**config.mk**
```make
export PLATFORM = asap7
export DESIGN_NAME = sed_piso_tx
export DESIGN_NICKNAME = d
export VERILOG_FILES = /design/src/rtl/sed_piso_tx.sv
export SDC_FILE = /design/constraint.sdc
export NUM_CORES = 1
export LEC_CHECK = 0
export ABC_CLOCK_PERIOD_IN_PS = 200
export BUFFER_PORTS_ARGS = -buffer_cell BUFx2_ASAP7_75t_R
export CAP_MARGIN = 20
export CELL_PAD_IN_SITES_DETAIL_PLACEMENT = 1
export CELL_PAD_IN_SITES_GLOBAL_PLACEMENT = 2
export CORE_ASPECT_RATIO = 2
export CORE_MARGIN = 1
export CORE_UTILIZATION = 26
export CORNER = TC
export CTS_BUF_LIST = BUFx16f_ASAP7_75t_R
export DETAILED_ROUTE_END_ITERATION = 12
export PLACE_DENSITY = 0.74
export SKIP_LAST_GASP = 1
export SYNTH_ARGS = -nofsm -noshare
export SYNTH_HDL_FRONTEND = slang
export SYNTH_SLANG_ARGS = --single-unit
```
**constraint.sdc**
```tcl
# times in ps, capacitances in fF
create_clock -name clk -period 200 [get_ports clk]
set_input_delay 0 -clock clk [delete_from_list [all_inputs] [get_ports clk]]
set_output_delay 0 -clock clk [all_outputs]
set_load 1 [all_outputs]
```
**src/rtl/sed_piso_tx.sv**
```systemverilog
// sed_piso_tx: parallel-in/serial-out transmitter.
// Accepts a WIDTH-bit word over a valid/ready load handshake, then shifts it
// out one bit per clock edge with shift_en=1. The serial output holds its
// value between shift enables and keeps the last bit after a word completes.
//
// Ports:
//   clk        rising-edge clock
//   rst_n      asynchronous active-low reset
//   d          parallel word to transmit
//   load_valid d is valid for loading
//   load_ready block can accept a word (idle)
//   shift_en   bit-rate tick; one bit shifted per enabled edge
//   clr        synchronous abort, priority over load and shift
//   q          serial data; holds between shifts
//   q_valid    one-cycle strobe: q took a new bit this cycle
//   busy       word in progress
//   done       one-cycle pulse with the q_valid of the last bit
module sed_piso_tx #(
  parameter int unsigned WIDTH     = 8,
  parameter int unsigned MSB_FIRST = 1
) (
  input  logic             clk,
  input  logic             rst_n,
  input  logic [WIDTH-1:0] d,
  input  logic             load_valid,
  output logic             load_ready,
  input  logic             shift_en,
  input  logic             clr,
  output logic             q,
  output logic             q_valid,
  output logic             busy,
  output logic             done
);

  localparam int unsigned    CW   = $clog2(WIDTH);
  localparam logic [CW-1:0]  LAST = CW'(WIDTH - 1);

  typedef enum logic {
    S_IDLE,
    S_SHIFT
  } state_t;

  state_t           r_state;
  state_t           w_state_nxt;
  logic [WIDTH-1:0] r_shreg;
  logic [WIDTH-1:0] w_shreg_nxt;
  logic [CW-1:0]    r_cnt;
  logic [CW-1:0]    w_cnt_nxt;
  logic             r_q;
  logic             w_q_nxt;
  logic             r_q_valid;
  logic             w_q_valid_nxt;
  logic             r_done;
  logic             w_done_nxt;

  always_ff @(posedge clk or negedge rst_n) begin
    if (!rst_n) begin
      r_state   <= S_IDLE;
      r_shreg   <= '0;
      r_cnt     <= '0;
      r_q       <= 1'b0;
      r_q_valid <= 1'b0;
      r_done    <= 1'b0;
    end else begin
      r_state   <= w_state_nxt;
      r_shreg   <= w_shreg_nxt;
      r_cnt     <= w_cnt_nxt;
      r_q       <= w_q_nxt;
      r_q_valid <= w_q_valid_nxt;
      r_done    <= w_done_nxt;
    end
  end

  always_comb begin
    w_state_nxt   = r_state;
    w_shreg_nxt   = r_shreg;
    w_cnt_nxt     = r_cnt;
    w_q_nxt       = r_q;
    w_q_valid_nxt = 1'b0;
    w_done_nxt    = 1'b0;

    if (clr) begin
      w_state_nxt = S_IDLE;
      w_shreg_nxt = '0;
      w_cnt_nxt   = '0;
      w_q_nxt     = 1'b0;
    end else begin
      unique case (r_state)
        S_IDLE: begin
          if (load_valid) begin
            w_shreg_nxt = d;
            w_cnt_nxt   = '0;
            w_state_nxt = S_SHIFT;
          end
        end
        S_SHIFT: begin
          if (shift_en) begin
            // The register always moves toward the output end, so the next
            // bit to send is always at the same position.
            if (MSB_FIRST != 0) begin
              w_q_nxt     = r_shreg[WIDTH-1];
              w_shreg_nxt = r_shreg << 1;
            end else begin
              w_q_nxt     = r_shreg[0];
              w_shreg_nxt = r_shreg >> 1;
            end
            w_q_valid_nxt = 1'b1;
            if (r_cnt == LAST) begin
              w_done_nxt  = 1'b1;
              w_state_nxt = S_IDLE;
              w_cnt_nxt   = '0;
            end else begin
              w_cnt_nxt   = r_cnt + CW'(1);
            end
          end
        end
        default: w_state_nxt = S_IDLE;
      endcase
    end
  end

  assign load_ready = (r_state == S_IDLE);
  assign busy       = (r_state == S_SHIFT);
  assign q          = r_q;
  assign q_valid    = r_q_valid;
  assign done       = r_done;

endmodule

```
==> flow_summary_export.csv, run 1 <==
group,metric,value,unit
setup_path,cp_top_family,"flip-flops",
sta,finalCritPeriodShare,0.9654,
sta,finalMaxSlewViolations,0,
sta,timing.fmax,5179,MHz
floorplan,die_w,6.838,µm
setup_path,cp_max_fo,24,
grt,grt_pass1_wl,430,µm
clock_tree,clk_latency,35,ps
drt,via_per_inst,4.693,
sta,setup_violations,0,
clock_tree,cts_buffers,3,
setup_path,critPathLaunchType,"flip-flop",
clock_tree,clkSlewWorstSetupHoldPaths,9,ps
hold_path,hold_start,"load_valid",
drt,drc,0,
cells_and_area,diodes,0,
flow_run,drv_cap,0,
clock_tree,htreeDepth,1,
cells_and_area,stdcell_area,17.89,µm²
floorplan,start_util,0.2680,
grt,grt_max_degree,25,
floorplan,core,45.42,µm²
setup_path,cpPeakStageDelay,72,ps
cells_and_area,final_nets,143,
cells_and_area,drive_gt1_frac,0.3953,
cells_and_area,final_util,0.3939,
synthesis,synth_largest_area_cell,"DFFASRHQNx1",
floorplan,die_y,11.68,µm
synthesis,yosysSeqAreaShare,0.4671,
clock_tree,cts_tree,"done",
setup_path,crit_required,216,ps
synthesis,synthCells,87,
clock_tree,cts_root_buf,"BUFx16f",
sta,worstMarginPinSlew,76.99,ps
pwr,power-per-cell-area,14730,mW/mm²
setup_path,crit_buf_inv,1,
outcome,outcome,"finished, final reports clean",
floorplan,num_rows,35,
pwr,leakagePower,12.18,nW
grt,grt_usage,0.04322,
sta,hold_viol_final,0,
synthesis,ys_seq_elements,15,
sta,slew-limit-headroom,0.7594,
setup_path,crit_path_top_delay_cell,"DFFASRHQNx1",
drt,drtIter0Drc,28,
sta,finalClockSkew,1.034,ps
floorplan,ios,18,
floorplan,dieArea,79.84,µm²
drt,wl,252,µm
synthesis,yosysUniqueCellTypes,20,
setup_path,crit_type,"flip-flop to flip-flop",
setup_path,critPathCaptureType,"flip-flop",
cells_and_area,num-fill-cells,298,
sta,tns,0,ps
synthesis,netlist_top_cells_area,"DFFASRHQNx1, AOI21x1, OA211x2",
setup_path,critPathArrivalTime,209,ps
synthesis,avgSynthCellArea,0.1399,µm²
setup_path,regToRegStartpoint,"busy",
drt,dr_total_vias,934,
setup_path,crit_chain,"BUFx6f > OR2x2 > AO21x1 > AOI21x1",
hold_path,min_path_type,"primary input to flip-flop",
grt,overflow,0,
drt,antenna_left,0,
pwr,vdd_ir_drop_max,5.832,mV
clock_tree,cts_sinks,15,
placement,gp_congestion,0.5180,
synthesis,yosysWarnings,1,
drt,routedWlPerCell,1.266,µm
placement,dpl_cell_area,16.20,µm²
sta,fin_crit,193.1,ps
placement,numPortBuffers,17,
setup_path,cp-startpoint,"busy",
cells_and_area,area_delta_synth_final,46.95,%
sta,rsz0062_at_grt,"no",
synthesis,netlist_area,12.17,µm²
grt,grt_pass1_vias,980,
placement,place_hpwl,191.3,µm
drt,dr.pass1.iters,3,
clock_tree,clk_path_buf_depth,2,
synthesis,synth.top_cell.area_share,0.4671,
## layer usage
metal	global-route usage	up-vias	routed length [µm]
M1	-	370	-
M6	0	0	0
M2	0.07865	514	86
M3	0.09361	36	137
M4	0.01621	14	17
M5	0.02006	0	12
M7	0	-	0
## placed cells by master, fill, tap and decap left out
master / synthesis / layout
AND2x2: 1 / 1
AND3x1: 3 / 3
AND4x1: 2 / 2
AO21x1: 10 / 10
AO221x1: 1 / 1
AO32x1: 1 / 1
AOI21x1: 9 / 9
BUFx16f: 0 / 3
BUFx2: 3 / 22
BUFx3: 2 / 4
BUFx6f: 0 / 3
DFFASRHQNx1: 15 / 15
INVx1: 10 / 11
NAND2x1: 7 / 7
NOR2x2: 0 / 1
OA211x2: 9 / 9
OA21x2: 1 / 1
OAI21x1: 1 / 1
OR2x2: 7 / 7
OR3x1: 2 / 2
OR5x1: 1 / 1
TIEHIx1: 1 / 15
## sequential cells by signal, indices dropped and copies added, names as in the netlist
signal   cells
r_shreg      8
r_cnt        3
busy         1
done         1
q            1
q_valid      1
## stage by stage
stage          hold slack [ps]  setup WS (ps)  cells  power [mW]
6_report                 2.165          6.920    199      0.2635
5_1_grt                  2.878         0.1124    199      0.2719
4_1_cts                  2.048          2.408    198      0.2644
3_5_place_dp             10.09         -6.628    187      0.1197
3_3_place_gp             10.22          2.014    187      0.1192
2_1_floorplan           -21.16         -3.457    101      0.1062
## kinds of logic after synthesis
family,share of synthesized area
AO/OA/AOI/OAI,0.2838
other,0.003593
AND/OR/NAND/NOR,0.1772
buffers and inverters,0.06826
flip-flops,0.4671
## report_power, final
part	switching (mW)	internal, mW	leakage [nW]
Combinational	0.0246	0.0236	8.25
Clock	0.0368	0.104	1.56
Sequential	0.00414	0.0698	2.37
## worst reg2reg max path, stage by stage (launching register included)
cell and delay (ps):
DFFASRHQNx1 72, BUFx6f 38, OR2x2 30, AO21x1 22
AOI21x1 12
## cells in the mapped netlist
| library cell | n |
|---|---|
| DFFASRHQNx1 | 15 |
| AO21x1 | 10 |
| INVx1 | 10 |
| AOI21x1 | 9 |
| OA211x2 | 9 |
| NAND2x1 | 7 |
| OR2x2 | 7 |
| AND3x1 | 3 |
| BUFx2 | 3 |
| AND4x1 | 2 |
| BUFx3 | 2 |
| OR3x1 | 2 |
| AND2x2 | 1 |
| AO221x1 | 1 |
| AO32x1 | 1 |
| NOR2x1 | 1 |
| OA21x2 | 1 |
| OAI21x1 | 1 |
| OR5x1 | 1 |
| TIEHIx1 | 1 |
## final cells by class
class,count,area [µm²],share of cell area
multi-input combinational,56,5.672,0.3170
inverter,10,0.4374,0.02445
clock inverter,1,0.04374,0.002445
clock buffer,3,0.9623,0.05379
tie,15,0.6561,0.03667
sequential,15,5.686,0.3178
timing repair buffer,29,2.391,0.1337
tap,70,2.041,0.1141
## path summary, 6_finish.rpt
kind,endpoint,slack [ps],depth (start not counted)
max reg2reg,r_shreg[7],7,4
max in group asynchronous,r_shreg[2],181,3
max,r_shreg[7],7,4
min in group asynchronous,r_cnt[2],2,3
min,busy,2,2
min reg2reg,q,72,2
## repair_timing
item	in CTS	in global routing
pin swaps	1	1
setup endpoints to repair	8	1
setup buffers	2	1
resized for setup	0	1
hold buffers	5	0
endpoints found under the hold margin	18	0
No activity file was read; power rests on OpenSTA's default activity.
==> run 2: changes to the inputs <==
Settings changed: ABC_CLOCK_PERIOD_IN_PS 200 to 220, CTS_CLUSTER_DIAMETER set to 10, PLACE_DENSITY 0.74 to 0.72.
Clock period 200 ps to 220 ps, I/O delays scaled along.
==> run 2 against run 1 <==
Effect of this change:
- via count is 0.86% higher
- critical endpoint is now done
- clock-buffer cell count unchanged
- critical path depth stayed put
- global-route usage grew 0.31 points
==> flow_summary_export.csv, run 2 (synthesis results as in run 1) <==
group,metric,value,unit
hold_path,hold_start,"d[0]",
pwr,vdd_ir_drop_max,4.713,mV
sta,rsz0062_at_grt,"no",
drt,wl,268,µm
clock_tree,clkSlewWorstSetupHoldPaths,9,ps
clock_tree,cts_sinks,15,
drt,drtIter0Drc,25,
drt,dr.pass1.iters,2,
drt,wl_m2,90,µm
grt,grt_pass1_vias,990,
clock_tree,post_cts_resized,0,
setup_path,critPathCaptureType,"flip-flop",
floorplan,num_rows,35,
cells_and_area,top_register,"r_shreg",
hold_path,min_path_type,"primary input to flip-flop",
cells_and_area,layout_common_cells,"BUFx2, DFFASRHQNx1, TIEHIx1, INVx1, AO21x1",
setup_path,critPathArrivalTime,228,ps
drt,drc,0,
placement,place_hpwl,199.2,µm
cells_and_area,num-fill-cells,288,
drt,routedWlPerCell,1.381,µm
clock_tree,cts_buffers,3,
setup_path,crit_type,"flip-flop to flip-flop",
flow_run,drv_cap,0,
cells_and_area,stdcell_area,17.29,µm²
outcome,outcome,"finished, final reports clean",
setup_path,cp_max_fo,26,
grt,grt_max_degree,27,
pwr,leakagePower,11.35,nW
sta,finalMaxSlewViolations,0,
floorplan,start_util,0.2680,
grt,grt_usage,0.04627,
clock_tree,cts_tree,"done",
drt,dr_wl_m4,15,µm
placement,numPortBuffers,17,
floorplan,dieArea,79.84,µm²
pwr,p_total,237.4,µW
sta,worstMarginPinSlew,78.91,ps
cells_and_area,largest_registers,"r_shreg (8), r_cnt (3)",
drt,m3_length,149,µm
sta,finalCritPeriodShare,0.9615,
sta,tns,0,ps
cells_and_area,largest_reg_flops,8,
floorplan,die_y,11.68,µm
grt,grt_pass1_wl,449,µm
clock_tree,clk_latency,36,ps
clock_tree,cts_root_buf,"BUFx16f",
clock_tree,htreeDepth,1,
grt,overflow,0,
setup_path,cp-startpoint,"busy",
drt,via_per_inst,4.856,
cells_and_area,final_nets,138,
sta,timing.fmax,4728,MHz
setup_path,critPathLaunchType,"flip-flop",
sta,hold_viol_final,0,
floorplan,ios,18,
pwr,power-per-cell-area,13730,mW/mm²
floorplan,core,45.42,µm²
sta,setup_violations,0,
sta,fin_crit,211.5,ps
cells_and_area,drive_gt1_frac,0.3629,
sta,finalClockSkew,1.166,ps
sta,slew-limit-headroom,0.7534,
drt,dr_total_vias,942,
clock_tree,clk_path_buf_depth,2,
floorplan,die_w,6.838,µm
drt,antenna_left,0,
placement,gp_congestion,0.4973,
placement,dpl_cell_area,15.99,µm²
setup_path,crit_required,237,ps
setup_path,regToRegStartpoint,"busy",
cells_and_area,area_delta_synth_final,42.04,%
cells_and_area,diodes,0,
cells_and_area,final_common_cell,"BUFx2",
run 2: cell count changes in the layout (fill, tap and decap cells not counted):
cell | before | now
BUFx2 | 22 | 21
NOR2x2 | 1 | 0
NOR2x1 | 0 | 1
BUFx6f | 3 | 1
BUFx3 | 4 | 2
run 2: layout make-up:
type	count	area (µm²)	area share
Sequential cell	15	5.686	0.3288
Multi-Input combinational cell	56	5.613	0.3246
Tap cell	70	2.041	0.1180
Timing Repair Buffer	24	1.852	0.1071
Clock buffer	3	0.9623	0.05565
Tie cell	15	0.6561	0.03794
Inverter	10	0.4374	0.02530
Clock inverter	1	0.04374	0.002530
run 2: path summary, 6_finish.rpt:
check | end | slack [ps] | cells past startpoint
setup / recovery | done | 8 | 4
hold / removal | r_shreg[0] | 0.8 | 3
setup reg to reg | done | 8 | 4
hold reg to reg | q | 72 | 2
max in group asynchronous | r_shreg[4] | 200 | 3
min in group asynchronous | r_cnt[0] | 3 | 3
run 2: critical path: stages, from the launching register on:
cell and delay (ps):
DFFASRHQNx1 71, BUFx6f 38, NOR2x1 23, AND2x2 28
AND4x1 31
run 2: metal layers:
layer	track usage	share of wire	vias to the layer above
M5	0.02315	0.045	0
M4	0.01677	0.056	12
M1	-	-	360
M3	0.09513	0.56	37
M7	0	0	-
M6	0	0	0
M2	0.08993	0.34	533
run 2: per-stage QoR:
stage	cells	worst slack [ps]	hold WS [ps]	util
final	194	8.477	0.8127	0.3807
after global routing	194	2.754	0.9087	0.3807
after CTS	194	10.43	0.04359	0.3807
after detailed placement	186	8.799	10.90	0.3522
after global placement	186	13.01	10.07	0.3522
after floorplan	101	9.407	-21.16	-
run 2: power by group:
part           internal [mW]  switching, mW
clock                 0.0950         0.0347
sequential            0.0634        0.00361
combinational         0.0186         0.0220
run 2: timing repair:
item | in CTS | in global routing
hold buffers | 4 | 0
hold endpoints to repair | 17 | 0
setup buffers | 0 | 0
==> run 3: changes to the inputs <==
Settings changed: CTS_BUF_LIST BUFx16f_ASAP7_75t_R to unset.
==> run 3 against run 2 <==
Effect of this change:
- sequential share of layout area is 0.57 points lower
- non-clock buffer count up 14
- cell area up 1.8%
- clock skew increased by 2.0 ps
- sequential cell count did not move
- sequential power decreased by 1%
- final cell count increased by 7.2%
- register-to-register slack about the same
- largest cell class unchanged
- largest power group is now sequential cells
==> flow_summary_export.csv, run 3 (synthesis results as in run 1) <==
group,metric,value,unit
setup_path,critPathCaptureType,"flip-flop",
hold_path,min_path_type,"primary input to flip-flop",
drt,via_per_inst,4.769,
drt,dr.pass1.iters,2,
floorplan,start_util,0.2680,
sta,tns,0,ps
cells_and_area,layout_common_cells,"BUFx2, DFFASRHQNx1, TIEHIx1, INVx1, AO21x1",
clock_tree,htreeDepth,1,
setup_path,crit_required,246,ps
cells_and_area,final_common_cell,"BUFx2",
drt,dr_total_vias,992,
sta,worstMarginPinSlew,79.57,ps
setup_path,critPathArrivalTime,237,ps
clock_tree,post_cts_resized,0,
cells_and_area,final_util,0.3875,
cells_and_area,final_nets,152,
cells_and_area,top_register,"r_shreg",
grt,grt_pass1_vias,1041,
floorplan,die_w,6.838,µm
floorplan,num_rows,35,
sta,finalMaxSlewViolations,0,
drt,drc,0,
outcome,outcome,"finished, final reports clean",
sta,setup_violations,0,
grt,grt_max_degree,27,
grt,overflow,0,
drt,drtIter0Drc,14,
placement,numPortBuffers,17,
drt,dr_wl_m4,14,µm
grt,grt_pass1_wl,457,µm
cells_and_area,diodes,0,
sta,hold_viol_final,0,
cells_and_area,largest_registers,"r_shreg (8), r_cnt (3)",
clock_tree,cts_root_buf,"BUFx2",
floorplan,dieArea,79.84,µm²
cells_and_area,largest_reg_flops,8,
pwr,combPwrFrac,0.289,
drt,m3_length,155,µm
cells_and_area,drive_gt1_frac,0.4348,
placement,gp_congestion,0.4973,
setup_path,crit_type,"flip-flop to flip-flop",
sta,rsz0062_at_grt,"no",
floorplan,die_y,11.68,µm
clock_tree,clk_path_buf_depth,2,
drt,antenna_left,0,
pwr,p_int,102.8,µW
drt,routedWlPerCell,1.337,µm
sta,timing.fmax,4730,MHz
clock_tree,cts_buffers,3,
grt,grt_usage,0.04618,
clock_tree,clkSlewWorstSetupHoldPaths,27,ps
pwr,switchingPower,52.18,µW
drt,wl_m2,97,µm
setup_path,cp_max_fo,10,
sta,fin_crit,211.4,ps
pwr,leakagePower,11.07,nW
pwr,seqPwrFrac,0.427,
sta,finalCritPeriodShare,0.9609,
pwr,vdd_ir_drop_max,2.162,mV
drt,wl,278,µm
pwr,switching_share,0.3368,
clock_tree,clk_latency,43,ps
flow_run,drv_cap,0,
setup_path,critPathLaunchType,"flip-flop",
pwr,power-per-cell-area,8805,mW/mm²
clock_tree,post-cts-setup-buffers,0,
pwr,clock_power_share,0.284,
floorplan,ios,18,
sta,hold_ws,1.255,ps
sta,finalClockSkew,3.189,ps
clock_tree,cts_tree,"done",
floorplan,core,45.42,µm²
placement,place_hpwl,199.2,µm
cells_and_area,area_delta_synth_final,44.55,%
sta,slew-limit-headroom,0.7514,
clock_tree,cts_sinks,15,
pwr,p_total,155.0,µW
==> run 3: repair_timing <==
item,CTS,global route
endpoints found under the setup margin,0,1
endpoints found under the hold margin,28,0
hold buffers,17,0
==> run 3: path summary, 6_finish.rpt <==
kind,start,to,slack (ps),depth (start not counted)
worst max-delay path,busy,r_shreg[7],9,4
worst min-delay path,shift_en,q,1,4
worst max register to register,busy,r_shreg[7],9,4
worst min register to register,r_shreg[7],q,70,2
max in group asynchronous,rst_n,r_shreg[4],194,4
min in group asynchronous,rst_n,r_cnt[0],5,4
==> run 3: final cells by class <==
cell class / count / area [µm²]
fill: 307 / 27.82
tie: 15 / 0.6561
sequential: 15 / 5.686
clock buffer: 4 / 0.2916
tap: 70 / 2.041
multi-input combinational: 56 / 5.613
timing repair buffer: 38 / 2.872
inverter: 10 / 0.4374
==> run 3: metrics by stage <==
step / std cells / worst slack [ps] / instance area, µm²
finish: 208 / 8.600 / 17.60
floorplan: 101 / 9.407 / 12.79
detailed placement: 186 / 8.799 / 15.99
global route: 208 / 0.7133 / 17.60
CTS: 207 / 6.494 / 17.53
global placement: 186 / 13.01 / 15.99
==> run 3: power by group through the flow <==
| stage | Clock (mW) | Sequential (mW) | Combinational [mW] |
|---|---|---|---|
| final | 0.0440 | 0.0661 | 0.0448 |
| after global routing | 0.0478 | 0.0666 | 0.0475 |
| after CTS | 0.0449 | 0.0661 | 0.0446 |
| after detailed placement | 0 | 0.0679 | 0.0396 |
| after global placement | 0 | 0.0677 | 0.0390 |
| after floorplan | 0 | 0.0672 | 0.0291 |
==> run 3: routing by layer <==
metal / vias to the layer above / share of wire / track usage
M1: 388 / - / -
M2: 560 / 0.35 / 0.09147
M3: 31 / 0.56 / 0.09779
M4: 13 / 0.050 / 0.01397
M5: 0 / 0.040 / 0.02006
M6: 0 / 0 / 0
M7: - / 0 / 0
==> run 3: critical path, stage by stage, from the launching register on <==
cell and delay, ps:
DFFASRHQNx1 79, AOI21x1 44, OAI21x1 23, BUFx3 33, AOI21x1 14
